## src/rtl/mips_defs.sv

```systemverilog
// Shared syscall service codes and FSM state encoding for the syscall unit.
package mips_defs;

    localparam logic [31:0] SYS_PRINT_INT = 32'd1;
    localparam logic [31:0] SYS_PRINT_HEX = 32'd34;
    localparam logic [31:0] SYS_SLEEP     = 32'd32;
    localparam logic [31:0] SYS_EXIT      = 32'd10;

    typedef enum logic [1:0] {
        ST_IDLE  = 2'd0,
        ST_PRINT = 2'd1,
        ST_SLEEP = 2'd2,
        ST_HALT  = 2'd3
    } sys_state_t;

    function automatic logic is_print(input logic [31:0] code);
        return (code == SYS_PRINT_INT) || (code == SYS_PRINT_HEX);
    endfunction

endpackage

```

## src/rtl/sleep_timer.sv

```systemverilog
// Sleep duration timer: TICK_DIV prescaler feeding a 32-bit down-counter.
module sleep_timer #(
    parameter int TICK_DIV = 1
) (
    input  logic        clk,
    input  logic        rst_n,
    input  logic        load,
    input  logic        en,
    input  logic [31:0] value,
    output logic        done
);
    localparam int TW = (TICK_DIV > 1) ? $clog2(TICK_DIV) : 1;
    localparam logic [TW-1:0] TICK_LAST = TW'(TICK_DIV - 1);

    logic [31:0]   cnt;
    logic [TW-1:0] tick;
    logic          wrap;

    assign wrap = (tick == TICK_LAST);
    // done flags the final tick so the FSM leaves on the edge cnt hits zero
    assign done = en && wrap && (cnt == 32'd1);

    always_ff @(posedge clk or negedge rst_n) begin
        if (!rst_n) begin
            cnt  <= '0;
            tick <= '0;
        end else if (load) begin
            cnt  <= value;
            tick <= '0;
        end else if (en) begin
            if (wrap) begin
                tick <= '0;
                if (cnt != 32'd0) cnt <= cnt - 32'd1;
            end else begin
                tick <= tick + TW'(1);
            end
        end
    end

endmodule

```

## src/rtl/syscall_unit.sv

```systemverilog
// Executes MIPS-style syscalls: print via valid/ready, sleep, halt, or no-op.
module syscall_unit
    import mips_defs::*;
#(
    parameter int TICK_DIV = 1,
    parameter int CNT_W    = 16
) (
    input  logic             clk,
    input  logic             rst_n,
    input  logic             syscall,
    input  logic [31:0]      v0,
    input  logic [31:0]      a0,
    input  logic             disp_ready,
    input  logic             go,
    output logic             stall,
    output logic             halted,
    output logic [31:0]      disp_data,
    output logic             disp_valid,
    output logic [CNT_W-1:0] sys_count
);
    sys_state_t state;
    logic accept, do_print, do_sleep, do_exit, sleep_done;

    // Syscalls outside IDLE are protocol violations and are dropped here.
    assign accept   = syscall && (state == ST_IDLE);
    assign do_print = accept && is_print(v0);
    assign do_sleep = accept && (v0 == SYS_SLEEP) && (a0 != 32'd0);
    assign do_exit  = accept && (v0 == SYS_EXIT);

    assign stall = (state != ST_IDLE) || do_print || do_sleep || do_exit;

    sleep_timer #(.TICK_DIV(TICK_DIV)) u_timer (
        .clk   (clk),
        .rst_n (rst_n),
        .load  (do_sleep),
        .en    (state == ST_SLEEP),
        .value (a0),
        .done  (sleep_done)
    );

    always_ff @(posedge clk or negedge rst_n) begin
        if (!rst_n) begin
            state      <= ST_IDLE;
            halted     <= 1'b0;
            disp_data  <= '0;
            disp_valid <= 1'b0;
            sys_count  <= '0;
        end else begin
            case (state)
                ST_IDLE: begin
                    if (accept) sys_count <= sys_count + CNT_W'(1);
                    if (do_print) begin
                        disp_data  <= a0;
                        disp_valid <= 1'b1;
                        state      <= ST_PRINT;
                    end else if (do_sleep) begin
                        state <= ST_SLEEP;
                    end else if (do_exit) begin
                        halted <= 1'b1;
                        state  <= ST_HALT;
                    end
                end
                ST_PRINT: begin
                    if (disp_ready) begin
                        disp_valid <= 1'b0;
                        state      <= ST_IDLE;
                    end
                end
                ST_SLEEP: begin
                    if (sleep_done) state <= ST_IDLE;
                end
                ST_HALT: begin
                    if (go) begin
                        halted <= 1'b0;
                        state  <= ST_IDLE;
                    end
                end
                default: state <= ST_IDLE;
            endcase
        end
    end

endmodule

```

## config.mk

```make
export PLATFORM = asap7
export DESIGN_NAME = syscall_unit
export DESIGN_NICKNAME = d
export VERILOG_FILES = /design/src/rtl/mips_defs.sv /design/src/rtl/sleep_timer.sv /design/src/rtl/syscall_unit.sv
export SDC_FILE = /design/constraint.sdc
export NUM_CORES = 1
export LEC_CHECK = 0
export BUFFER_PORTS_ARGS = -buffer_cell BUFx2_ASAP7_75t_R
export CAP_MARGIN = 20
export CORE_ASPECT_RATIO = 0.6
export CORE_UTILIZATION = 60
export CORNER = TC
export CTS_CLUSTER_DIAMETER = 30
export DETAILED_ROUTE_END_ITERATION = 10
export PLACE_DENSITY = 0.87
export SLEW_MARGIN = 40
export SYNTH_ARGS = -nofsm -noshare
export SYNTH_HDL_FRONTEND = slang
export SYNTH_HIERARCHICAL = 1
export SYNTH_MINIMUM_KEEP_SIZE = 0
export SYNTH_SLANG_ARGS = --single-unit
```

## constraint.sdc

```tcl
# times in ps, capacitances in fF
create_clock -name clk -period 780 [get_ports clk]
set_clock_uncertainty 5 [all_clocks]
set_input_delay 156 -clock clk [delete_from_list [all_inputs] [get_ports clk]]
set_output_delay 156 -clock clk [all_outputs]
set_load 2 [all_outputs]
```

Word-level counts from Yosys, hierarchy flattened
Cells that the tools add are included.
Widths: inputs -> output; s select.
{ "totals": {"reg_bits": 85, "inputBits": 69} }
{ "op_classes": {"reduce_logical": 25, "add_sub_neg": 3, "mux": 22, "eq_ne": 17, "bitwise_logic": 1} }
{ "ops": {"columns": ["cell", "count"], "rows": [
  ["$mux 32", 4],
  ["$eq 32x1->1 const B", 2],
  ["$eq 32x6->1 const B", 2],
  ["$reduce_bool 32->1", 2],
  ["$eq 32x4->1 const B", 1],
  ["$sub 32x1->32 const B", 1],
  ["$add 16x1->16 const B", 1],
  ["$ne 2x2->1 const B", 8],
  ["$mux 2", 6],
  ["$reduce_bool 2->1", 5],
  ["$mux 1", 9],
  ["$pmux 2 s4", 1],
  ["$logic_and 1x1->1", 7],
  ["$reduce_and 3->1", 2],
  ["$reduce_and 5->1", 1],
  ["$eq 2x2->1 const B", 2],
  ["$logic_or 1x1->1", 4],
  ["$ne 4x4->1 const B", 1],
  ["$pmux 1 s2", 2],
  ["$reduce_and 2->1", 2],
  ["$reduce_and 4->1", 1],
  ["$eq 2x1->1 const B", 1],
  ["$logic_not 2->1", 1],
  ["$add 1x1->1 const B", 1],
  ["$not 1->1", 1]
]} }

Logic depth before layout (Yosys ltp)
Gate-level depths: netlist (run 1).
{ "logic_depth": {"ltp_word": 7, "depth_mapped": 11} }

Hierarchy
The synthesis (run 1) kept the hierarchy.
{ "modules_own_cells": {"columns": ["mod", "instances", "seq_area_each_um2", "area_each_um2", "cells_each"], "rows": [
  ["syscall_unit", 1, 19.712, 38.637, 262],
  ["sleep_timer", 1, 12.131, 36.610, 255]
]} }

Least setup slack after synthesis (run 1)
OpenSTA, ideal clock, no wires.
{ "synth_path": {"kind": "input port to output port", "start": "input port v0[6]", "end": "output port stall", "arrival_time_ps": 356.5, "cell_stages": 6, "setup_slack_ps": 262.5, "n_path_buf": 1, "path_cell_list": "OR4x1 > OR5x1 > NOR3x1 > BUFx3 > AND5x2 > OR3x1"} }
{ "synth_between": {"elab_cells_between_ends": 12, "cone_classes": "eq/ne (4); reduce/logical (8)"} }
{ "synth_rtl": {"columns": ["element", "line", "rtl"], "rows": [
  ["from (decl)", "syscall_unit.sv:11", "input logic [31:0] v0,"],
  ["$eq 32x6->1", "syscall_unit.sv:27", "assign do_sleep = accept && (v0 == SYS_SLEEP) && (a0 != 32'd0);"],
  ["$logic_and 1x1->1 (2 in a row)", "syscall_unit.sv:27", null],
  ["named net do_sleep", "syscall_unit.sv:22", "logic accept, do_print, do_sleep, do_exit, sleep_done;"],
  ["$logic_or 1x1->1 (2 in a row)", "syscall_unit.sv:30", "assign stall = (state != ST_IDLE) || do_print || do_sleep || do_exit;"],
  ["to (decl)", "syscall_unit.sv:15", "output logic stall,"]
]} }
The timed path passes the listed nets, and every way through them passes these cells.

Worst setup path in the final report (run 1)
{ "layout_path": {"start": "register state[1]", "end": "output port stall"} }
{ "layout_between": {"elab_chain_len": 6, "elab_cells_between_ends": 10, "cone_classes": "reduce/logical (10)"} }
{ "layout_rtl": {"columns": ["element", "line", "rtl"], "rows": [
  ["from (decl)", "syscall_unit.sv:21", "sys_state_t state;"],
  ["from (signal assigned)", "syscall_unit.sv:43", "state <= ST_IDLE;"],
  ["from (signal assigned)", "syscall_unit.sv:55", "state <= ST_PRINT;"],
  ["from (signal assigned)", "syscall_unit.sv:57", "state <= ST_SLEEP;"],
  ["$logic_not 2->1", "syscall_unit.sv:25", "assign accept = syscall && (state == ST_IDLE);"],
  ["$logic_and 1x1->1", "syscall_unit.sv:25", null],
  ["$logic_and 1x1->1, on equally long branches", "syscall_unit.sv:26, syscall_unit.sv:27", null],
  ["$logic_or 1x1->1 / $logic_and 1x1->1 (equally long branches)", "syscall_unit.sv:30, syscall_unit.sv:27", null],
  ["$logic_or 1x1->1", "syscall_unit.sv:30", null],
  ["$logic_or 1x1->1 *", "syscall_unit.sv:30", null]
]} }
Every way passes the cells marked *; elsewhere a longest branch is shown, timed or not.

==> results of run 1 <==
worst max path at each step:
stage | start | to | slack, ps | cells past startpoint
final | state[1] | stall | 208 | 6
after global routing | state[1] | stall | 194 | 6
after CTS | state[1] | stall | 207 | 6
after detailed placement | a0[21] | u_timer/cnt[23] | 205 | 12
after global placement | a0[21] | u_timer/cnt[23] | 205 | 12
after floorplan | v0[6] | stall | 263 | 6
metal layers:
metal	GRT usage	vias up	part of all wire	wire length [um]
M1	-	2124	-	-
M2	0.2961	3127	0.34	583
M3	0.2158	617	0.43	748
M4	0.05345	80	0.19	325
M5	0.03217	0	0.038	66
M6	0	0	0	0
M7	0	-	0	0
sequential cells by signal, summed over array words and instances, names as in the netlist:
signal,cells
sys_count,16
disp_data,32
halted,1
state,2
disp_valid,1
u_timer/cnt,32
stage by stage:
stage	power, uW	std cells	cell area, um^2	hold slack, ps
6_report	217.8	778	90.13	60.78
5_1_grt	224.0	778	90.13	62.95
4_1_cts	216.3	776	89.49	61.71
3_5_place_dp	140.9	760	87.63	62.47
3_3_place_gp	140.0	757	87.23	60.75
2_1_floorplan	121.2	599	78.83	60.50
kinds of logic (layout without fill, tap and decap cells):
logic type,count (synthesis),in the layout,synth area share
AO/OA/AOI/OAI,130,130,0.2110
XOR/XNOR,24,24,0.05154
buffers and inverters,106,223,0.07905
flip-flops,84,84,0.4232
other,2,84,0.001163
AND/OR/NAND/NOR,171,171,0.2341
report_power, final:
group / switching (uW) / internal [uW] / leakage, uW
registers: 6.78 / 87.2 / 0.0127
clock network: 48.8 / 29.4 / 0.00199
logic: 23.2 / 22.2 / 0.0602
layout make-up:
| type | count | area [um^2] |
|---|---|---|
| Timing Repair Buffer | 128 | 10.12 |
| Tie cell | 84 | 3.674 |
| Tap cell | 62 | 1.808 |
| Multi-Input combinational cell | 325 | 37.37 |
| Fill cell | 598 | 30.55 |
| Inverter | 79 | 3.455 |
| Sequential cell | 84 | 31.84 |
| Clock buffer | 10 | 1.094 |
| Clock inverter | 6 | 0.7727 |
cells in the final DEF (no fill, tap or decap), types with 3 or more instances in the layout:
master | synthesis | final
BUFx2 | 17 | 118
DFFASRHQNx1 | 84 | 84
TIEHIx1 | 2 | 84
INVx1 | 79 | 79
AO21x1 | 41 | 41
OA21x2 | 35 | 35
AND2x2 | 29 | 29
AND3x1 | 24 | 24
AND4x1 | 20 | 20
OR4x1 | 18 | 18
XNOR2x2 | 18 | 18
NAND2x1 | 17 | 17
OR3x1 | 17 | 17
AND5x1 | 10 | 10
AO31x2 | 10 | 10
OR5x1 | 9 | 9
NOR2x1 | 9 | 9
OA211x2 | 9 | 9
BUFx4 | 0 | 9
OAI21x1 | 8 | 8
NAND3x1 | 5 | 5
NOR3x1 | 4 | 4
BUFx3 | 3 | 4
AO221x1 | 4 | 4
XOR2x2 | 4 | 4
AND5x2 | 3 | 3
AOI21x1 | 3 | 3
OA22x2 | 3 | 3
OR2x2 | 3 | 3
AOI211x1 | 3 | 3
AOI221x1 | 3 | 3
AO22x1 | 3 | 3
worst reg2reg max path, stage by stage, from the launching register on:
cell         delay [ps]
DFFASRHQNx1          96
NAND3x2              48
NOR3x1               34
AND5x2               37
BUFx3                51
INVx1                34
BUFx6f               41
NAND2x1              28
AO21x1               26
OA21x2               17
OA211x2              34
==> summary.txt, run 1 <==
Outcome
  • Status: finished clean

Synthesis
  • Post-synth top area cell: DFFASRHQNx1
  • Synth cell types: 44
  • Synthesis warning total: 33
  • Cell area after synthesis: 75.25 um^2
  • Post-synthesis sequential area ratio: 0.4232
  • Post-synthesis register bit count: 84
  • Commonest cells in the netlist: 84 x DFFASRHQNx1, 79 x INVx1, 41 x AO21x1
  • Post-synthesis cell count: 517
  • Synth Flop Type: DFFASRHQNx1
  • Synth top area share: 0.4232
  • Count leader, synth: DFFASRHQNx1
  • Synth top area cells: DFFASRHQNx1 42%, AO21x1 4.8%, OA21x2 4.7%, INVx1 4.6%, XNOR2x2 3.8%
  • Ys async rst share: 1.000
  • Synthesized area per cell: 0.1455 um^2

Clock tree
  • CTS clk-pin slew, worst paths: 28 ps
  • Total CTS buffers: 9
  • Worst skew pair latency: 66 ps
  • Resize count post-CTS: 0
  • H-tree levels: 3
  • CTS tree: built
  • Hold Buf Count CTS: 0
  • Longest Clk Path Bufs: 2
  • Setup bufs post-CTS: 0
  • Root Buffer: BUFx4
  • CTS sink cnt: 84

Layout
  • # nets final: 780
  • Diode count: 0
  • Fin util: 0.7469
  • Area Overhead vs Synth: 19.78%
  • Share of cells above drive strength 1: 0.3743

STA
  • Tcrit/Tclk final: 0.7332
  • RSZ-0062 raised after global routing: no
  • Least-Margin Pin Slew: 150.3 ps
  • Final Hold Viols: 0
  • Relative slew slack: 0.5305
  • Final setup fails: 0
  • Minimum clock period: 571.9 ps
  • Post-route setup slack: 208.1 ps
  • Slew Viols, Final: 0
  • Fmax: 1.749 GHz
  • Setup TNS: 0 ps

Hold path
  • Hold Crit Class: register to register
  • Hold Path Origin: sys_count[15]
  • Worst Hold Endpoint: sys_count[15]
  • Hold path depth: 2

Worst setup path
  • Worst path cell trace: NAND3x2, NOR3x1, OA21x2, OA21x2, OR3x1, BUFx2
  • Most frequent cell on the critical path: OA21x2
  • Worst r2r src: state[1]
  • R2r setup slk: 326 ps
  • Bufs and invs on worst path: 1
  • Critical Path AT: 411 ps
  • Reg2reg end: u_timer/cnt[23]
  • Max stage delay on crit path: 96 ps
  • CP startpoint kind: register
  • Crit path kind: register to output port
  • Critical path's top delay family: simple AND/OR/NAND/NOR gates
  • CP max FO: 34
  • CP Capture Type: output port
  • Worst EP required: 619 ps
  • Worst R2R Path Depth: 10
  • Slowest-stage cell, CP: DFFASRHQNx1

Power
  • Power per Cell Area: 2417 nW/um^2
  • Worst vdd ir: 984.6 uV
  • Leakage Power: 0.07488 uW

Place
  • Gpl congestion: 0.5577
  • Port bufs: 119
  • Pre-CTS WS: 205.3 ps
  • DP HPWL: 1312 um

Routing
  • Routed len/inst: 2.215 um
  • Remaining DRCs: 0
  • DR iter-0 viols: 191
  • First drt pass iteration count: 4
  • Post-route ant nets: 0
  • WL final: 1723 um
  • Via count: 5948
  • Via density: 7.645

Die
  • Chip width: 16.46 um
  • Die height: 10.67 um
  • Placement Rows: 31
  • Die area: 175.7 um^2
  • Initial Util: 0.6235
  • IO Count: 120
  • Core area: 120.7 um^2

Global routing
  • Grt ovf: 0
  • Vias in the first global route: 5350
  • Largest net degree at the start of global routing: 57
  • First-pass GRT wire length: 2665 um
  • Total track usage: 0.1205

Job
  • Max Cap Violations: 0
Note: power is estimated with default switching activity, not from simulation.
==> inputs of run 2 (changes only) <==
--- a/config.mk
+++ b/config.mk
@@ -8,11 +8,11 @@
 export BUFFER_PORTS_ARGS = -buffer_cell BUFx2_ASAP7_75t_R
 export CAP_MARGIN = 20
 export CORE_ASPECT_RATIO = 0.6
-export CORE_UTILIZATION = 60
+export CORE_UTILIZATION = 51
 export CORNER = TC
 export CTS_CLUSTER_DIAMETER = 30
 export DETAILED_ROUTE_END_ITERATION = 10
-export PLACE_DENSITY = 0.87
+export PLACE_DENSITY = 0.79
 export SLEW_MARGIN = 40
 export SYNTH_ARGS = -nofsm -noshare
 export SYNTH_HDL_FRONTEND = slang
==> constraint.sdc (replaced) <==
# times in ps, capacitances in fF
create_clock -name clk -period 515 [get_ports clk]
set_clock_uncertainty 5 [all_clocks]
set_input_delay 103 -clock clk [delete_from_list [all_inputs] [get_ports clk]]
set_output_delay 103 -clock clk [all_outputs]
set_load 2 [all_outputs]
==> summary.txt, run 2 (synthesis results as in run 1) <==
Place
  • Pre-CTS WS: 58.57 ps (-146.7 ps)
  • Post-DP Area: 88.02 um^2 (+0.45%)
  • DP HPWL: 1302 um (-0.77%)
  • Port bufs: 119 (unchanged)
  • Gpl congestion: 0.5902 (+5.8%)

Routing
  • Routed len/inst: 2.193 um (-0.96%)
  • DR iter-0 viols: 175 (-8.4%)
  • Remaining DRCs: 0 (unchanged)
  • First drt pass iteration count: 4 (unchanged)
  • Via count: 6002 (+0.91%)
  • WL final: 1724 um (about the same)
  • Via density: 7.636 (-0.12%)
  • Post-route ant nets: 0 (unchanged)

Global routing
  • Total track usage: 0.1020 (-0.01848)
  • Grt ovf: 0 (unchanged)
  • Vias in the first global route: 5405 (+1.0%)
  • Largest net degree at the start of global routing: 85 (+49%)
  • First-pass GRT wire length: 2717 um (+2.0%)

STA
  • Slew Viols, Final: 0 (unchanged)
  • Relative slew slack: 0.6163 (+0.08585)
  • Final Hold Viols: 0 (unchanged)
  • Least-Margin Pin Slew: 122.8 ps (-27.47 ps)
  • Fmax: 2.224 GHz
  • Final setup fails: 0 (unchanged)
  • Setup TNS: 0 ps (unchanged)
  • Post-route setup slack: 65.37 ps (-142.8 ps)
  • Tcrit/Tclk final: 0.8731
  • Minimum clock period: 449.6 ps
  • RSZ-0062 raised after global routing: no

Hold path
  • Hold Crit Class: input pin to asynchronous set/reset pin

Layout
  • Post-route cell area: 90.34 um^2 (+0.23%)
  • Area Overhead vs Synth: 20.05%
  • # nets final: 783 (+0.38%)
  • Most common cell after layout, fill and taps aside: BUFx2
  • Diode count: 0 (unchanged)
  • FILL cells: 717 (+20%)
  • Most frequent cells in the layout: 119 x BUFx2, 84 x DFFASRHQNx1, 84 x TIEHIx1
  • Largest regs: disp_data (32), u_timer/cnt (32), sys_count (16)
  • Share of cells above drive strength 1: 0.3760 (+0.001743)

Die
  • Die height: 11.41 um (+6.9%)
  • Chip width: 17.68 um (+7.4%)
  • Die area: 201.7 um^2 (+15%)
  • IO Count: 120 (unchanged)
  • Core area: 143.3 um^2 (+19%)
  • Placement Rows: 34 (+9.7%)
  • Initial Util: 0.5252 (-0.09829)

Power
  • Seq pwr share: 0.416 (-0.016)
  • Sw Ratio: 0.3237 (-0.03821)
  • Comb power frac: 0.201 (-0.008)
  • Worst vdd ir: 1232 uV (+25%)
  • Power per Cell Area: 3784 nW/um^2 (+57%)
  • Pint: 231.1 uW (+66%)
  • Net Sw Power: 110.6 uW (+40%)
  • Clock share of power: 0.383 (+0.024)
  • Leakage Power: 0.07535 uW (+0.62%)

Worst setup path
  • Worst Setup SP: a0[12]
  • Crit path kind: input pin to output port
  • Worst r2r src: u_timer/cnt[1]
  • CP startpoint kind: input pin
  • Worst EP required: 407 ps (-212 ps)
  • CP max FO: 4 (-88%)
  • R2r setup slk: 103 ps (-223 ps)
  • CP Capture Type: output port
  • Critical Path AT: 342 ps (-69 ps)

Clock tree
  • Root Buffer: BUFx4
  • Longest Clk Path Bufs: 2 (unchanged)
  • Resize count post-CTS: 0 (unchanged)
  • CTS clk-pin slew, worst paths: 25 ps (-3 ps)
  • Hold Buf Count CTS: 0 (unchanged)
  • H-tree levels: 3 (unchanged)
  • CTS sink cnt: 84 (unchanged)
  • Worst skew pair latency: 65 ps (about the same)
  • Setup bufs post-CTS: 0 (unchanged)
  • Total CTS buffers: 9 (unchanged)
  • CTS tree: built

Outcome
  • Status: finished clean

Job
  • Max Cap Violations: 0 (unchanged)
## run 2: cell types whose count changed in the layout (fill, tap and decap cells not counted), sizes merged
cell / previous run / this run
INV: 84 / 81
BUF: 138 / 144
CKINVDC: 1 / 0
## run 2: metrics by stage
step | hold slack, ps | cells | power, uW | util
3_5_place_dp | 61.40 | 770 | 213.6 | 0.6144
6_report | 46.79 | 786 | 341.9 | 0.6306
5_1_grt | 45.40 | 786 | 351.6 | 0.6306
3_3_place_gp | 60.87 | 770 | 212.5 | 0.6144
4_1_cts | 51.86 | 785 | 341.7 | 0.6275
2_1_floorplan | 60.50 | 599 | 183.5 | -
## run 2: path summary, 6_finish.rpt
kind                                        end  cells past startpoint
worst min register to register    sys_count[15]                      2
worst max-delay path                      stall                      7
worst max register to register  u_timer/cnt[20]                      5
min in group clk                  disp_data[29]                      2
worst min-delay path              disp_data[10]                      2
max in group asynchronous          disp_data[4]                      3
## run 2: layout make-up
type / count / area, um^2 / share of cell area
flip-flops and latches: 84 / 31.84 / 0.3525
inverters: 79 / 3.455 / 0.03825
clock inverters: 2 / 0.1458 / 0.001614
multi-input cells: 325 / 37.37 / 0.4137
repair buffers: 131 / 10.13 / 0.1122
well taps: 68 / 1.983 / 0.02195
tie cells: 84 / 3.674 / 0.04067
clock buffers: 13 / 1.735 / 0.01921
## run 2: routing by layer
layer  part of all wire  track usage  wire length [um]
M4                 0.13      0.03457               230
M5                0.048      0.03605                83
M6                    0            0                 0
M2                 0.38       0.2603               656
M3                 0.44       0.1752               754
M7                    0            0                 0
## run 2: power groups by stage
stage | clock network (uW) | registers, uW | logic, uW
2_1_floorplan | 0 | 145 | 38.7
4_1_cts | 132 | 142 | 67.6
3_5_place_dp | 0 | 146 | 67.5
3_3_place_gp | 0 | 146 | 66.6
5_1_grt | 137 | 143 | 71.8
6_report | 131 | 142 | 68.7
## run 2: critical path, cell delays in order
cell and delay, ps:
BUFx2 19, OR4x1 37, OR5x1 53, OR4x1 42, AND5x2 33, OR3x1 30, BUFx2 23
==> inputs of run 3 (changes only) <==
--- a/config.mk
+++ b/config.mk
@@ -12,7 +12,7 @@
 export CORNER = TC
 export CTS_CLUSTER_DIAMETER = 30
 export DETAILED_ROUTE_END_ITERATION = 10
-export PLACE_DENSITY = 0.79
+export PLACE_DENSITY = 0.9
 export SLEW_MARGIN = 40
 export SYNTH_ARGS = -nofsm -noshare
 export SYNTH_HDL_FRONTEND = slang
==> summary.txt, run 3 (synthesis results as in run 1) <==
Outcome
  • Status: finished clean

Routing
  • Via density: 7.608 (-0.37%)
  • First drt pass iteration count: 4 (unchanged)
  • WL final: 1764 um (+2.3%)
  • Via count: 5957 (-0.75%)
  • M2 wire length: 615 um (-6.3%)
  • DR iter-0 viols: 105 (-40%)
  • M4 Wirelength: 274 um (+19%)
  • Remaining DRCs: 0 (unchanged)
  • M3 wire length: 793 um (+5.2%)
  • Routed len/inst: 2.253 um (+2.7%)
  • Post-route ant nets: 0 (unchanged)

Global routing
  • First-pass GRT wire length: 2820 um (+3.8%)
  • Largest net degree at the start of global routing: 85 (unchanged)
  • Grt ovf: 0 (unchanged)
  • Total track usage: 0.1057 (+0.003634)
  • Vias in the first global route: 5548 (+2.6%)

Clock tree
  • Hold Buf Count CTS: 0 (unchanged)
  • CTS tree: built
  • Total CTS buffers: 9 (unchanged)
  • CTS clk-pin slew, worst paths: 28 ps (+3 ps)
  • Setup bufs post-CTS: 0 (unchanged)
  • H-tree levels: 3 (unchanged)
  • CTS sink cnt: 84 (unchanged)
  • Longest Clk Path Bufs: 2 (unchanged)
  • Worst skew pair latency: 67 ps (about the same)
  • Resize count post-CTS: 0 (unchanged)
  • Root Buffer: BUFx4

Layout
  • Post-route cell area: 89.97 um^2 (-0.40%)
  • Largest regs: disp_data (32), u_timer/cnt (32), sys_count (16)
  • FILL cells: 742 (+3.5%)
  • Diode count: 0 (unchanged)
  • Most frequent cells in the layout: 119 x BUFx2, 84 x DFFASRHQNx1, 84 x TIEHIx1
  • # nets final: 780 (-0.38%)
  • Area Overhead vs Synth: 19.57%
  • Most common cell after layout, fill and taps aside: BUFx2
  • Share of cells above drive strength 1: 0.3734 (-0.002618)

Die
  • Die area: 201.7 um^2 (unchanged)
  • Chip width: 17.68 um (unchanged)
  • Initial Util: 0.5252 (unchanged)
  • Core area: 143.3 um^2 (unchanged)
  • Placement Rows: 34 (unchanged)
  • IO Count: 120 (unchanged)
  • Die height: 11.41 um (unchanged)

Power
  • Leakage Power: 0.07430 uW (-1.4%)
  • Comb power frac: 0.215 (+0.014)
  • Power per Cell Area: 3616 nW/um^2 (-4.5%)
  • Seq pwr share: 0.437 (+0.021)
  • Net Sw Power: 121.1 uW (+9.5%)
  • Clock share of power: 0.347 (-0.036)
  • Sw Ratio: 0.3724 (+0.04877)
  • Worst vdd ir: 1318 uV (+7.0%)
  • Pint: 204.1 uW (-12%)

STA
  • Fmax: 2.084 GHz (-6.3%)
  • Minimum clock period: 479.9 ps (+30.22 ps)
  • Final setup fails: 0 (unchanged)
  • RSZ-0062 raised after global routing: no
  • Tcrit/Tclk final: 0.9318 (+0.05869)
  • Relative slew slack: 0.6361 (+0.01983)
  • Setup TNS: 0 ps (unchanged)
  • Slew Viols, Final: 0 (unchanged)
  • Least-Margin Pin Slew: 116.4 ps (-6.344 ps)
  • Final Hold Viols: 0 (unchanged)

Worst setup path
  • Worst EP required: 407 ps (about the same)
  • Reg2reg end: state[1]
  • CP Capture Type: output port
  • R2r setup slk: 103 ps (about the same)
  • Critical Path AT: 372 ps (+30 ps)
  • CP startpoint kind: input pin
  • Crit path kind: input pin to output port
  • Worst R2R Path Depth: 10 (+5)
  • CP max FO: 16 (+12)
  • Worst r2r src: state[1]

Place
  • Post-DP Area: 87.82 um^2 (-0.23%)
  • Gpl congestion: 0.5824 (-1.3%)
  • DP HPWL: 1342 um (+3.1%)
  • Port bufs: 119 (unchanged)

Job
  • Max Cap Violations: 0 (unchanged)

Hold path
  • Hold Crit Class: input pin to asynchronous set/reset pin
-- run 3: worst max-delay path, cell delays in order --
cell and delay, ps:
BUFx2 19, OR4x1 37, OR5x1 54, OR4x1 45, AND5x2 49, OR3x1 39, BUFx2 23
-- run 3: worst max-delay path by stage --
stage | startpoint | endpoint | slack [ps] | cells past startpoint
6_report | a0[12] | stall | 35 | 7
5_1_grt | a0[12] | stall | 30 | 7
4_1_cts | a0[12] | stall | 36 | 7
3_5_place_dp | a0[12] | u_timer/cnt[23] | 31 | 11
3_3_place_gp | a0[12] | u_timer/cnt[23] | 33 | 11
2_1_floorplan | v0[6] | u_timer/cnt[0] | 67 | 10
-- run 3: area by class of cell --
cell class,count,area (um^2),share of cell area
clock inverter,6,0.8019,0.008913
tap,68,1.983,0.02204
sequential,84,31.84,0.3539
clock buffer,9,0.9185,0.01021
inverter,79,3.455,0.03841
multi-input combinational,325,37.37,0.4153
timing repair buffer,128,9.929,0.1104
tie,84,3.674,0.04084
-- run 3: per-stage QoR --
| step | instances | hold WS [ps] | total power [uW] | util | setup WS (ps) |
|---|---|---|---|---|---|
| floorplan | 599 | 60.50 | 183.5 | - | 67.14 |
| global route | 783 | 42.57 | 335.2 | 0.6280 | 30.36 |
| detailed placement | 767 | 62.68 | 214.2 | 0.6130 | 30.89 |
| finish | 783 | 44.85 | 325.3 | 0.6280 | 35.14 |
| CTS | 782 | 50.78 | 324.4 | 0.6250 | 35.84 |
| global placement | 767 | 60.87 | 212.2 | 0.6130 | 33.06 |
-- run 3: power groups by stage --
stage,clock [uW],combinational [uW],sequential [uW]
6_report,113,70.0,142
5_1_grt,119,73.3,143
4_1_cts,114,68.7,142
3_5_place_dp,0,68.0,146
3_3_place_gp,0,66.4,146
2_1_floorplan,0,38.7,145
-- run 3: metal layers --
layer  global-route usage  vias to the layer above  share of wire
M1                      -                     2125              -
M2                 0.2597                     3188           0.35
M3                 0.1899                      557           0.45
M4                0.04065                       85           0.16
M5                0.03184                        2          0.044
M6                      0                        0         0.0011
M7                      0                        -              0
